### config.mk
export PLATFORM = ihp-sg13g2
export DESIGN_NAME = lift_motion_ctrl
export DESIGN_NICKNAME = d
export VERILOG_FILES = /design/src/rtl/lift_pkg.sv /design/src/rtl/lift_timer.sv /design/src/rtl/lift_motion_ctrl.sv
export SDC_FILE = /design/constraint.sdc
export NUM_CORES = 1
export LEC_CHECK = 0
export ABC_AREA = 0
export BUFFER_PORTS_ARGS = -buffer_cell sg13g2_buf_4
export CORE_MARGIN = 17
export CORE_UTILIZATION = 25
export DETAILED_ROUTE_END_ITERATION = 12
export GPL_ROUTABILITY_DRIVEN = 0
export PLACE_DENSITY = 0.41
export SLEW_MARGIN = 15
export SYNTH_ARGS = -nofsm -noshare
export SYNTH_HDL_FRONTEND = slang
export SYNTH_HIERARCHICAL = 1
export SYNTH_SLANG_ARGS = --single-unit
### constraint.sdc
create_clock -name iCLK -period 3.85 [get_ports iCLK]
set_clock_uncertainty 0.15 [all_clocks]
set_input_delay 0.1925 -clock iCLK [delete_from_list [all_inputs] [get_ports iCLK]]
set_output_delay 0.1925 -clock iCLK [all_outputs]
set_load 0.02 [all_outputs]
### src/rtl/lift_pkg.sv
// rtl/lift_pkg.sv - shared state codes, FSM states and defaults for the lift controller
package lift_pkg;

  localparam int DEFAULT_N_FLOORS = 4;

  localparam logic [1:0] ST_PARADO   = 2'd0;
  localparam logic [1:0] ST_SUBINDO  = 2'd1;
  localparam logic [1:0] ST_DESCENDO = 2'd2;

  typedef enum logic [1:0] {
    S_IDLE      = 2'd0,
    S_MOVE_UP   = 2'd1,
    S_MOVE_DOWN = 2'd2,
    S_DOOR      = 2'd3
  } state_e;

endpackage

### src/rtl/lift_timer.sv
// rtl/lift_timer.sv - loadable down-counter shared by the travel and door phases
module lift_timer #(
  parameter int W = 8
) (
  input  logic         clk_i,
  input  logic         rst_ni,
  input  logic         load,
  input  logic [W-1:0] load_val,
  output logic         done
);

  logic [W-1:0] count_q, count_d;

  always_comb begin
    count_d = count_q;
    if (load) begin
      count_d = load_val;
    end else if (count_q != '0) begin
      count_d = count_q - 1'b1;
    end
  end

  always_ff @(posedge clk_i or negedge rst_ni) begin
    if (!rst_ni) begin
      count_q <= '0;
    end else begin
      count_q <= count_d;
    end
  end

  // A load of N makes done true on the N-th edge after the load edge.
  assign done = (count_q == W'(1));

endmodule

### src/rtl/lift_motion_ctrl.sv
// rtl/lift_motion_ctrl.sv - elevator motion FSM with request latch and LCD refresh strobe
module lift_motion_ctrl
  import lift_pkg::*;
#(
  parameter int N_FLOORS      = DEFAULT_N_FLOORS,
  parameter int TRAVEL_CYCLES = 100_000_000,
  parameter int DOOR_CYCLES   = 150_000_000
) (
  input  logic                        iCLK,
  input  logic                        iRST_N,
  input  logic [N_FLOORS-1:0]         req_i,
  output logic [1:0]                  estado_atual,
  output logic [$clog2(N_FLOORS)-1:0] floor_o,
  output logic                        door_open,
  output logic [N_FLOORS-1:0]         pending_o,
  output logic                        lcd_refresh
);

  localparam int FW   = $clog2(N_FLOORS);
  localparam int TMAX = (TRAVEL_CYCLES > DOOR_CYCLES) ? TRAVEL_CYCLES : DOOR_CYCLES;
  localparam int TW   = $clog2(TMAX + 1);
  localparam logic [TW-1:0] TRAVEL_LD = TW'(TRAVEL_CYCLES);
  localparam logic [TW-1:0] DOOR_LD   = TW'(DOOR_CYCLES);

  state_e              state_q, state_d;
  logic                dir_up_q, dir_up_d;
  logic [FW-1:0]       floor_q, floor_d, eval_floor;
  logic [1:0]          estado_q, estado_d;
  logic                door_q, door_d;
  logic                lcd_q;
  logic [N_FLOORS-1:0] pending_q, clr;
  logic                moving, eval, above, below, go_up, go_dn;
  logic                tmr_load, tmr_done;
  logic [TW-1:0]       tmr_val;

  lift_timer #(.W(TW)) u_timer (
    .clk_i    (iCLK),
    .rst_ni   (iRST_N),
    .load     (tmr_load),
    .load_val (tmr_val),
    .done     (tmr_done)
  );

  assign moving     = (state_q == S_MOVE_UP) || (state_q == S_MOVE_DOWN);
  assign eval_floor = (state_q == S_MOVE_UP)   ? floor_q + 1'b1 :
                      (state_q == S_MOVE_DOWN) ? floor_q - 1'b1 : floor_q;
  // A door re-request on the current floor restarts the timer instead of closing.
  assign eval = (state_q == S_IDLE) || (moving && tmr_done) ||
                ((state_q == S_DOOR) && tmr_done && !req_i[floor_q]);

  always_comb begin
    above = 1'b0;
    below = 1'b0;
    for (int i = 0; i < N_FLOORS; i++) begin
      if (pending_q[i] && (i > int'(eval_floor))) above = 1'b1;
      if (pending_q[i] && (i < int'(eval_floor))) below = 1'b1;
    end
  end

  assign go_up = above && (dir_up_q || !below);
  assign go_dn = below && (!dir_up_q || !above);

  always_comb begin
    state_d  = state_q;
    dir_up_d = dir_up_q;
    floor_d  = (moving && tmr_done) ? eval_floor : floor_q;
    estado_d = estado_q;
    door_d   = door_q;
    tmr_load = 1'b0;
    tmr_val  = TRAVEL_LD;
    clr      = '0;
    if (state_q == S_DOOR) begin
      clr[floor_q] = 1'b1;
      if (req_i[floor_q]) begin
        tmr_load = 1'b1;
        tmr_val  = DOOR_LD;
      end
    end
    if (eval) begin
      if (pending_q[eval_floor]) begin
        state_d          = S_DOOR;
        clr[eval_floor]  = 1'b1;
        tmr_load         = 1'b1;
        tmr_val          = DOOR_LD;
        estado_d         = ST_PARADO;
        door_d           = 1'b1;
      end else if (go_up) begin
        state_d  = S_MOVE_UP;
        dir_up_d = 1'b1;
        tmr_load = 1'b1;
        estado_d = ST_SUBINDO;
        door_d   = 1'b0;
      end else if (go_dn) begin
        state_d  = S_MOVE_DOWN;
        dir_up_d = 1'b0;
        tmr_load = 1'b1;
        estado_d = ST_DESCENDO;
        door_d   = 1'b0;
      end else begin
        state_d  = S_IDLE;
        estado_d = ST_PARADO;
        door_d   = 1'b0;
      end
    end
  end

  always_ff @(posedge iCLK or negedge iRST_N) begin
    if (!iRST_N) begin
      state_q   <= S_IDLE;
      dir_up_q  <= 1'b1;
      floor_q   <= '0;
      estado_q  <= ST_PARADO;
      door_q    <= 1'b0;
      pending_q <= '0;
      lcd_q     <= 1'b0;
    end else begin
      state_q   <= state_d;
      dir_up_q  <= dir_up_d;
      floor_q   <= floor_d;
      estado_q  <= estado_d;
      door_q    <= door_d;
      pending_q <= (pending_q | req_i) & ~clr;
      lcd_q     <= (estado_d != estado_q);
    end
  end

  assign estado_atual = estado_q;
  assign floor_o      = floor_q;
  assign door_open    = door_q;
  assign pending_o    = pending_q;
  assign lcd_refresh  = lcd_q;

endmodule

==> impl_metrics.json, run 1 <==
{
  "fin_crit_ns": 2.462,
  "hold_violations": 0,
  "metal3_length_mm": 4.295,
  "wl_per_cell_um": 24.95,
  "start_util_pct": 25.83,
  "drv_fanout": 0,
  "dr.pass1.iters": 4,
  "synth_top_cell_area_share_pct": 38.74,
  "cts_resized": 0,
  "grt_max_degree": 9,
  "path_clk_slew_ns": 0.03,
  "end_kind": "flop",
  "post_synth.cell_area_avg_um2": 15.71,
  "most-common-layout-cells": "dfrbpq_1 (41), o21ai_1 (39), buf_1 (27), nor2_1 (24), nand2_1 (23)",
  "dp_cells": 373,
  "fin_crit_sh_pct": 63.94,
  "finalNetCount": 390,
  "numPortBuffers": 15,
  "drc": 0,
  "tns_ns": 0,
  "vias_per_cell": 6.319,
  "drt-initial-drc-count": 114,
  "wl_metal4_um": 63,
  "num_tap_cells": 0,
  "die_area_um2": 31690,
  "critPathMaxStageDelay_ns": 0.36,
  "core-area_um2": 20070,
  "place_hpwl_mm": 7.546,
  "final_common_cell": "dfrbpq_1",
  "cp_slowest_cell": "nor4_1",
  "diodes": 0,
  "vias": 2458,
  "path_class": "reg2reg",
  "cp-startpoint": "u_timer/count_q[24]",
  "max_freq_mhz": 406.2,
  "die_y_um": 178.0,
  "layout-drive-gt1-share_pct": 10.03,
  "synthToLayoutAreaGrowth_pct": 8.363,
  "grt_pass1_vias": 2528,
  "synthTopCellsByArea": "dfrbpq_1 (39%), o21ai_1 (6.8%), buf_16 (3.5%)",
  "path_max_fanout": 8,
  "htree_levels": 3,
  "max_slew_margin_pct": 84.25,
  "worst-path-buf-inv": 2,
  "grt_overflow": 0,
  "dp_slack_ns": 1.379,
  "worst_pin_slew_ns": 0.3949,
  "numClockSinks": 41,
  "syn_inst": 330,
  "min_path_type": "in2reg",
  "cts_tree": "done",
  "fillCellCount": 1386,
  "postCtsSetupRepairBufs": 0,
  "final-setup-viol-count": 0,
  "maxCapViolCount": 0,
  "grt_setup_unrepaired": "no",
  "clock_path_buffers": 2,
  "cts_hold_buf": 0,
  "clock_latency_ns": 0.18,
  "ys.flop_type": "dfrbpq_1",
  "ys_warn_count": 4,
  "synthesis.area_um2": 5186,
  "required_ns": 3.73,
  "num_io_pins": 16,
  "fin_cells": 389,
  "wl_mm": 9.707,
  "outcome": "completed",
  "root_buffer": "buf_8",
  "synth_top_area_cell": "dfrbpq_1",
  "ys_seq_area_share_pct": 38.74,
  "critPathArrivalTime_ns": 2.35,
  "synth-seq-cells": 41,
  "grt_usage_pct": 4.360,
  "critical-path-top-delay-family": "simple AND/OR/NAND/NOR gates",
  "cts_made_buffers": 9,
  "rr_startpoint": "u_timer/count_q[24]",
  "ir_worst_vdd_mv": 1.028,
  "layout_setup_ws_ns": 1.388,
  "post_synth_num_cell_types": 41,
  "finalMaxSlewViolations": 0,
  "hp-start": "req_i[3]",
  "worst_setup_path_start_kind": "flop",
  "power_leakage_nw": 919.6,
  "num_rows": 37,
  "die_x_um": 178.0,
  "top_layer": "Metal4",
  "path_cells": "nor4_1 > and4_1 > and4_1 > nor2_1 > o21ai_1 > buf_1 > buf_1 > a21oi_1 > a221oi_1",
  "power_density_nw_per_um2": 198.4,
  "grt_pass1_wl_mm": 15.78,
  "antenna_found_initial": 0,
  "ant_nets": 0,
  "wirelength_metal2_mm": 5.348
}
[state kept, by name, indices dropped and copies added (netlist names)]
| signal | cells |
|---|---|
| lcd_refresh | 1 |
| estado_atual | 2 |
| u_timer/count_q | 28 |
| dir_up_q | 1 |
| floor_o | 2 |
| door_open | 1 |
| pending_o | 4 |
| state_q | 2 |
[layout make-up]
type / count / area (um^2) / share of cell area, %
clock buffer: 9 / 212.3 / 3.778
tie: 20 / 145.2 / 2.583
sequential: 41 / 2009 / 35.74
clock inverter: 7 / 38.10 / 0.6781
timing repair buffer: 42 / 413.7 / 7.362
multi-input combinational: 255 / 2720 / 48.40
inverter: 15 / 81.65 / 1.453
[cell usage after synthesis, types with 3 or more instances]
cell / count
dfrbpq_1: 41
nand2b_1: 10
buf_1: 6
a22oi_1: 11
and3_1: 4
buf_8: 5
nor2_1: 24
nand4_1: 5
and2_1: 3
nor4_1: 9
xor2_1: 3
inv_1: 15
a221oi_1: 10
mux2_1: 7
nand3b_1: 6
nor3_1: 11
o21ai_1: 39
and4_1: 3
xnor2_1: 6
nor4_2: 4
or3_1: 3
or2_1: 5
nor2b_1: 18
nand3_1: 17
a21o_1: 11
buf_16: 4
a21oi_1: 8
nand2_1: 23
[cells by family (layout without fill, tap and decap cells)]
family          count (synthesis)  after routing  synth area share (%)
flops                          41             41                 38.74
xor+xnor                        9              9                 2.519
mux                            10             10                 4.304
simple gates                  156            156                 29.32
buf+inv                        32             73                 8.538
compound gates                 80             80                 16.30
other cells                     2             20                0.2799
[metal layers]
layer | track usage (%) | vias to the layer above
Metal5 | 0 | -
Metal4 | 0 | 0
Metal3 | 7.308 | 27
Metal2 | 10.45 | 1115
Metal1 | - | 1316
[worst register-to-register path, delay by kind of cell, from the launching register on]
kind                   cells  stage delay [ns]
buffers and inverters      2             0.42
AND/OR/NAND/NOR            4             1.05
AO/OA/AOI/OAI              3             0.48
flip-flops                 1             0.23
[final timing paths]
check | to | slack [ns] | cells after the start
min reg2reg | u_timer/count_q[19] | 0.16 | 1
min | pending_o[3] | 0.05 | 3
max | u_timer/count_q[22] | 1.39 | 9
max reg2reg | u_timer/count_q[22] | 1.39 | 9
max in group asynchronous | u_timer/count_q[22] | 2.95 | 3
min in group asynchronous | state_q[0] | 0.28 | 2
[per-stage QoR]
step | hold slack, ns | instance area [um^2] | utilization [%] | power [mW]
detailed placement | 0.1563 | 5369 | 26.75 | 0.8142
finish | 0.05358 | 5619 | 27.99 | 1.115
floorplan | 0.1285 | 5316 | - | 0.7790
CTS | 0.04061 | 5619 | 27.99 | 1.128
global route | 0.05057 | 5619 | 27.99 | 1.164
global placement | 0.1572 | 5369 | 26.75 | 0.8136
[where the power goes]
part,total [mW],switching (mW),internal (mW)
logic,0.116,0.0522,0.0642
registers,0.692,0.0459,0.647
clock network,0.306,0.128,0.177
total,1.11,0.226,0.888
Note: power is estimated with default switching activity, not from simulation.
==> inputs of run 2 (changes only) <==
PLACE_DENSITY = 0.43   (was 0.41)
clock period = 2.04 ns   (was 3.85 ns; I/O delays follow)
==> run 2 against run 1 <==
  * Sequential power up 89%
  * Non-clock buffer count grew 31
  * Total power up 89%
  * Clock-buffer cell count stayed put
  * Critical path type unchanged
  * Largest cell class unchanged
  * Hold slack got worse by 0.040 ns
  * Sequential cell count unchanged
  * Largest power group unchanged
  * Global-route usage up 0.30 points
  * Utilization increased by 1.9 points
  * Sequential share of layout area is 2.1 points lower
  * Final cell count increased by 8.0%
==> impl_metrics.json, run 2 (same netlist as run 1, synthesis figures left out) <==
{
  "outcome": "completed",
  "internal-power_mw": 1.687,
  "grt_overflow": 0,
  "numClockSinks": 41,
  "hold_violations": 0,
  "ir_worst_vdd_mv": 2.622,
  "cts_made_buffers": 9,
  "numPortBuffers": 15,
  "final_common_cell": "buf_1",
  "grt_pass1_wl_mm": 16.94,
  "clock_latency_ns": 0.17,
  "utilization_pct": 29.92,
  "path_cells": "buf_1 > or2_1 > nand4_1 > nand3_1 > a21o_1 > or2_1 > nor2_1 > o21ai_1 > buf_8 > buf_8 > buf_1 > nor2b_1 > a22oi_1 > nand2b_1",
  "vias": 2579,
  "most-common-layout-cells": "buf_1 (44), o21ai_1 (39), dfrbpq_1 (36), nor2_1 (24), nand2_1 (23)",
  "fin_crit_sh_pct": 92.32,
  "finalNetCount": 421,
  "critPathArrivalTime_ns": 1.78,
  "fin_crit_ns": 1.883,
  "vias_per_cell": 6.140,
  "path_class": "reg2reg",
  "cp_slowest_cell": "dfrbpq_2",
  "switchingPower_mw": 0.4189,
  "power_density_nw_per_um2": 350.8,
  "num_io_pins": 16,
  "htree_levels": 3,
  "power.total_mw": 2.107,
  "grt_usage_pct": 4.658,
  "start_util_pct": 25.83,
  "end_kind": "flop",
  "root_buffer": "buf_8",
  "path_clk_slew_ns": 0.03,
  "path_max_fanout": 8,
  "fin_cells": 420,
  "synthToLayoutAreaGrowth_pct": 15.82,
  "die_x_um": 178.0,
  "cts_tree": "done",
  "drv_fanout": 0,
  "min_path_type": "in2async",
  "power_frac_seq_pct": 62.2,
  "ant_nets": 0,
  "critPathMaxStageDelay_ns": 0.23,
  "num_rows": 37,
  "dp_slack_ns": 0.08669,
  "num_tap_cells": 0,
  "final-setup-viol-count": 0,
  "wl_mm": 10.38,
  "core-area_um2": 20070,
  "drc": 0,
  "die_area_um2": 31690,
  "required_ns": 1.94,
  "diodes": 0,
  "layout-drive-gt1-share_pct": 13.33,
  "largest_reg_flops": 28,
  "grt_pass1_vias": 2702,
  "critical-path-top-delay-family": "simple AND/OR/NAND/NOR gates",
  "combPwrFrac_pct": 11.4,
  "worst_setup_path_start_kind": "flop",
  "grt_max_degree": 9,
  "antenna_found_initial": 0,
  "swShare_pct": 19.88,
  "drt-initial-drc-count": 93,
  "worst_pin_slew_ns": 0.3619,
  "finalMaxSlewViolations": 0,
  "die_y_um": 178.0,
  "clock_path_buffers": 2,
  "worst-path-buf-inv": 4,
  "max_freq_mhz": 531.0,
  "dr.pass1.iters": 4,
  "clock_power_share_pct": 26.4,
  "place_hpwl_mm": 8.083,
  "dp_cells": 395,
  "power_leakage_nw": 902.0,
  "max_slew_margin_pct": 85.57,
  "maxCapViolCount": 0,
  "max_flop_register": "u_timer/count_q",
  "wl_per_cell_um": 24.71,
  "layout_setup_ws_ns": 0.1567
}
run 2: layout make-up:
cell class | count | area, um^2
clock buffer | 9 | 212.3
clock inverter | 7 | 38.10
fill | 1386 | 14070
inverter | 15 | 81.65
multi-input combinational | 255 | 2734
sequential | 41 | 2018
tie | 20 | 145.2
timing repair buffer | 73 | 776.6
run 2: power by group through the flow:
stage / Clock (mW) / Combinational (mW) / Sequential (mW)
2_1_floorplan: 0 / 0.174 / 1.30
3_3_place_gp: 0 / 0.231 / 1.32
3_5_place_dp: 0 / 0.231 / 1.32
4_1_cts: 0.568 / 0.237 / 1.31
5_1_grt: 0.605 / 0.270 / 1.32
6_report: 0.556 / 0.240 / 1.31
run 2: worst reg2reg max path: stages (launching register included):
cell and delay (ns):
dfrbpq_2 0.23, buf_1 0.13, or2_1 0.13, nand4_1 0.11
nand3_1 0.09, a21o_1 0.13, or2_1 0.10, nor2_1 0.04
o21ai_1 0.12, buf_8 0.12, buf_8 0.08, buf_1 0.12
nor2b_1 0.05, a22oi_1 0.08, nand2b_1 0.08
run 2: metal layers:
layer | global-route usage [%] | routed length, um
Metal5 | 0 | 0
Metal4 | 0 | 90
Metal2 | 11.04 | 5602
Metal3 | 7.906 | 4685
run 2: final timing paths:
| kind | from | endpoint | slack (ns) | depth (start not counted) |
|---|---|---|---|---|
| min in group iCLK | door_open | door_open | 0.16 | 1 |
| setup reg to reg | state_q[0] | u_timer/count_q[15] | 0.16 | 14 |
| hold reg to reg | door_open | door_open | 0.16 | 1 |
| setup / recovery | state_q[0] | u_timer/count_q[15] | 0.16 | 14 |
| max in group asynchronous | iRST_N | u_timer/count_q[24] | 1.34 | 3 |
| hold / removal | iRST_N | u_timer/count_q[16] | 0.01 | 1 |
run 2: through the flow:
stage | setup TNS [ns] | hold slack (ns) | area [um^2]
after floorplan | 0 | 0.04901 | 5316
after global placement | 0 | 0.1573 | 5614
after detailed placement | 0 | 0.1505 | 5614
after CTS | 0 | 0.01790 | 5929
after global routing | -0.01097 | 0.01353 | 6006
final | 0 | 0.01338 | 6006
run 2: repair_timing:
item	in CTS	in global routing
endpoints found under the hold margin	4	0
setup buffers	0	5
hold buffers	4	0
gates resized for setup	0	10
endpoints found under the setup margin	0	16
==> inputs of run 3 (changes only) <==
SETUP_SLACK_MARGIN = 0.3   (was not set)
==> run 3 against run 2 <==
  * Utilization grew 2.2 points
  * Die area stayed put
  * Total power grew 2.3%
  * Setup slack lost 0.033 ns
  * Combinational power grew 12%
==> impl_metrics.json, run 3 (same netlist as run 1, synthesis figures left out) <==
{
  "largest_reg_flops": 28,
  "power_density_nw_per_um2": 334.8,
  "most-common-layout-cells": "buf_1 (60), o21ai_1 (39), dfrbpq_1 (36), nor2_1 (22), nand2_1 (22)",
  "numPortBuffers": 15,
  "ant_nets": 0,
  "wirelength_metal2_mm": 6.065,
  "ir_worst_vdd_mv": 5.182,
  "combPwrFrac_pct": 12.4,
  "start_util_pct": 25.83,
  "clock_path_buffers": 2,
  "finalMaxSlewViolations": 0,
  "top_layer": "Metal4",
  "max_flop_register": "u_timer/count_q",
  "critPathArrivalTime_ns": 1.80,
  "wl_per_cell_um": 24.59,
  "worst_pin_slew_ns": 0.3418,
  "root_buffer": "buf_8",
  "place_hpwl_mm": 7.929,
  "diodes": 0,
  "dp_cells": 387,
  "numClockSinks": 41,
  "cts_tree": "done",
  "switchingPower_mw": 0.4457,
  "grt_pass1_vias": 2880,
  "fin_crit_ns": 1.916,
  "final_common_cell": "buf_1",
  "drv_fanout": 0,
  "metal3_length_mm": 4.760,
  "final-setup-viol-count": 0,
  "path_class": "reg2reg",
  "fin_crit_sh_pct": 93.92,
  "synthToLayoutAreaGrowth_pct": 24.14,
  "cts_made_buffers": 9,
  "required_ns": 1.93,
  "path_clk_slew_ns": 0.03,
  "num_io_pins": 16,
  "hold_violations": 0,
  "vias": 2786,
  "maxCapViolCount": 0,
  "grt_setup_unrepaired": "yes",
  "grt_pass1_wl_mm": 18.02,
  "grt_max_degree": 9,
  "layout-drive-gt1-share_pct": 18.26,
  "vias_per_cell": 6.205,
  "internal-power_mw": 1.709,
  "end_kind": "flop",
  "wl_mm": 11.04,
  "antenna_found_initial": 0,
  "outcome": "completed",
  "power_leakage_nw": 878.9,
  "drc": 0,
  "fin_cells": 449,
  "die_x_um": 178.0,
  "htree_levels": 3,
  "dr.pass1.iters": 4,
  "wl_metal4_um": 218,
  "worst_setup_path_start_kind": "flop",
  "clock_power_share_pct": 26.7,
  "hold_slack_ns": 0.1530,
  "drt-initial-drc-count": 148,
  "die_area_um2": 31690,
  "clock_latency_ns": 0.18,
  "max_freq_mhz": 521.9,
  "grt_usage_pct": 4.942,
  "power_frac_seq_pct": 60.9,
  "num_tap_cells": 0,
  "grt_overflow": 0,
  "max_slew_margin_pct": 86.37,
  "min_path_type": "reg2reg",
  "core-area_um2": 20070,
  "swShare_pct": 20.68,
  "path_max_fanout": 7,
  "die_y_um": 178.0,
  "num_rows": 37,
  "finalNetCount": 450
}
==> run 3: cell types whose count changed in the layout (fill, tap and decap cells not counted), moves of 2 or more <==
cell | before | now
buf_2 | 3 | 9
nor3_1 | 9 | 6
nor4_2 | 4 | 7
nor3_2 | 4 | 7
nor2b_2 | 0 | 2
nor2_2 | 2 | 4
nor2b_1 | 18 | 16
nor2_1 | 24 | 22
buf_8 | 14 | 19
buf_1 | 44 | 60
nor4_1 | 9 | 6
==> run 3: per-stage QoR <==
step           total power [mW]  setup TNS [ns]  setup slack (ns)  utilization [%]  cell area, um^2
2_1_floorplan             1.471               0            0.2994                -             5343
6_report                  2.155               0            0.1240            32.07             6437
3_3_place_gp              1.546               0           0.08329            27.81             5583
5_1_grt                   2.251         -0.1185          -0.02261            32.07             6437
4_1_cts                   2.166               0            0.1496            31.76             6376
3_5_place_dp              1.549               0           0.06154            27.81             5583
==> run 3: worst max-delay path: stages (launching register included) <==
cell and delay, ns:
dfrbpq_2 0.21, buf_8 0.09, a21o_1 0.12, a221oi_1 0.14
a22oi_1 0.14, buf_1 0.10, buf_1 0.07, buf_1 0.06
buf_1 0.06, buf_1 0.07, buf_1 0.06, buf_1 0.07
o21ai_1 0.11, and3_1 0.15, nand2b_1 0.07, a221oi_1 0.09
==> run 3: final timing paths <==
| path | startpoint | to | slack [ns] | cells past startpoint |
|---|---|---|---|---|
| max | floor_o[0] | lcd_refresh | 0.12 | 15 |
| max reg2reg | floor_o[0] | lcd_refresh | 0.12 | 15 |
| max in group asynchronous | iRST_N | dir_up_q | 0.82 | 4 |
| min in group asynchronous | iRST_N | u_timer/count_q[5] | 0.33 | 2 |
| min reg2reg | u_timer/count_q[19] | u_timer/count_q[19] | 0.15 | 1 |
| min | u_timer/count_q[19] | u_timer/count_q[19] | 0.15 | 1 |
==> run 3: cell type report <==
cell class	instances	area [um^2]
clock inverters	7	38.10
flip-flops and latches	41	2018
tie cells	20	145.2
fillers	1368	13640
multi-input cells	255	2814
clock buffers	9	212.3
repair buffers	102	1127
inverters	15	83.46
==> run 3: power by group through the flow <==
stage	clock (mW)	sequential [mW]	combinational, mW
floorplan	0	1.30	0.174
global placement	0	1.32	0.228
detailed placement	0	1.32	0.230
CTS	0.591	1.31	0.265
global route	0.626	1.33	0.298
finish	0.575	1.31	0.268
==> run 3: repair_timing <==
| item | 4_1_cts | 5_1_grt |
|---|---|---|
| endpoints found under the hold margin | 5 | 0 |
| gates resized for setup | 31 | 6 |
| setup buffers | 35 | 6 |
| pin swaps | 24 | 12 |
| hold buffers | 5 | 0 |
| endpoints found under the setup margin | 32 | 37 |
==> run 3: per-layer routing <==
metal | vias to the layer above | GRT usage, %
Metal1 | 1441 | -
Metal2 | 1300 | 12.40
Metal3 | 45 | 7.851
Metal4 | 0 | 0
Metal5 | - | 0
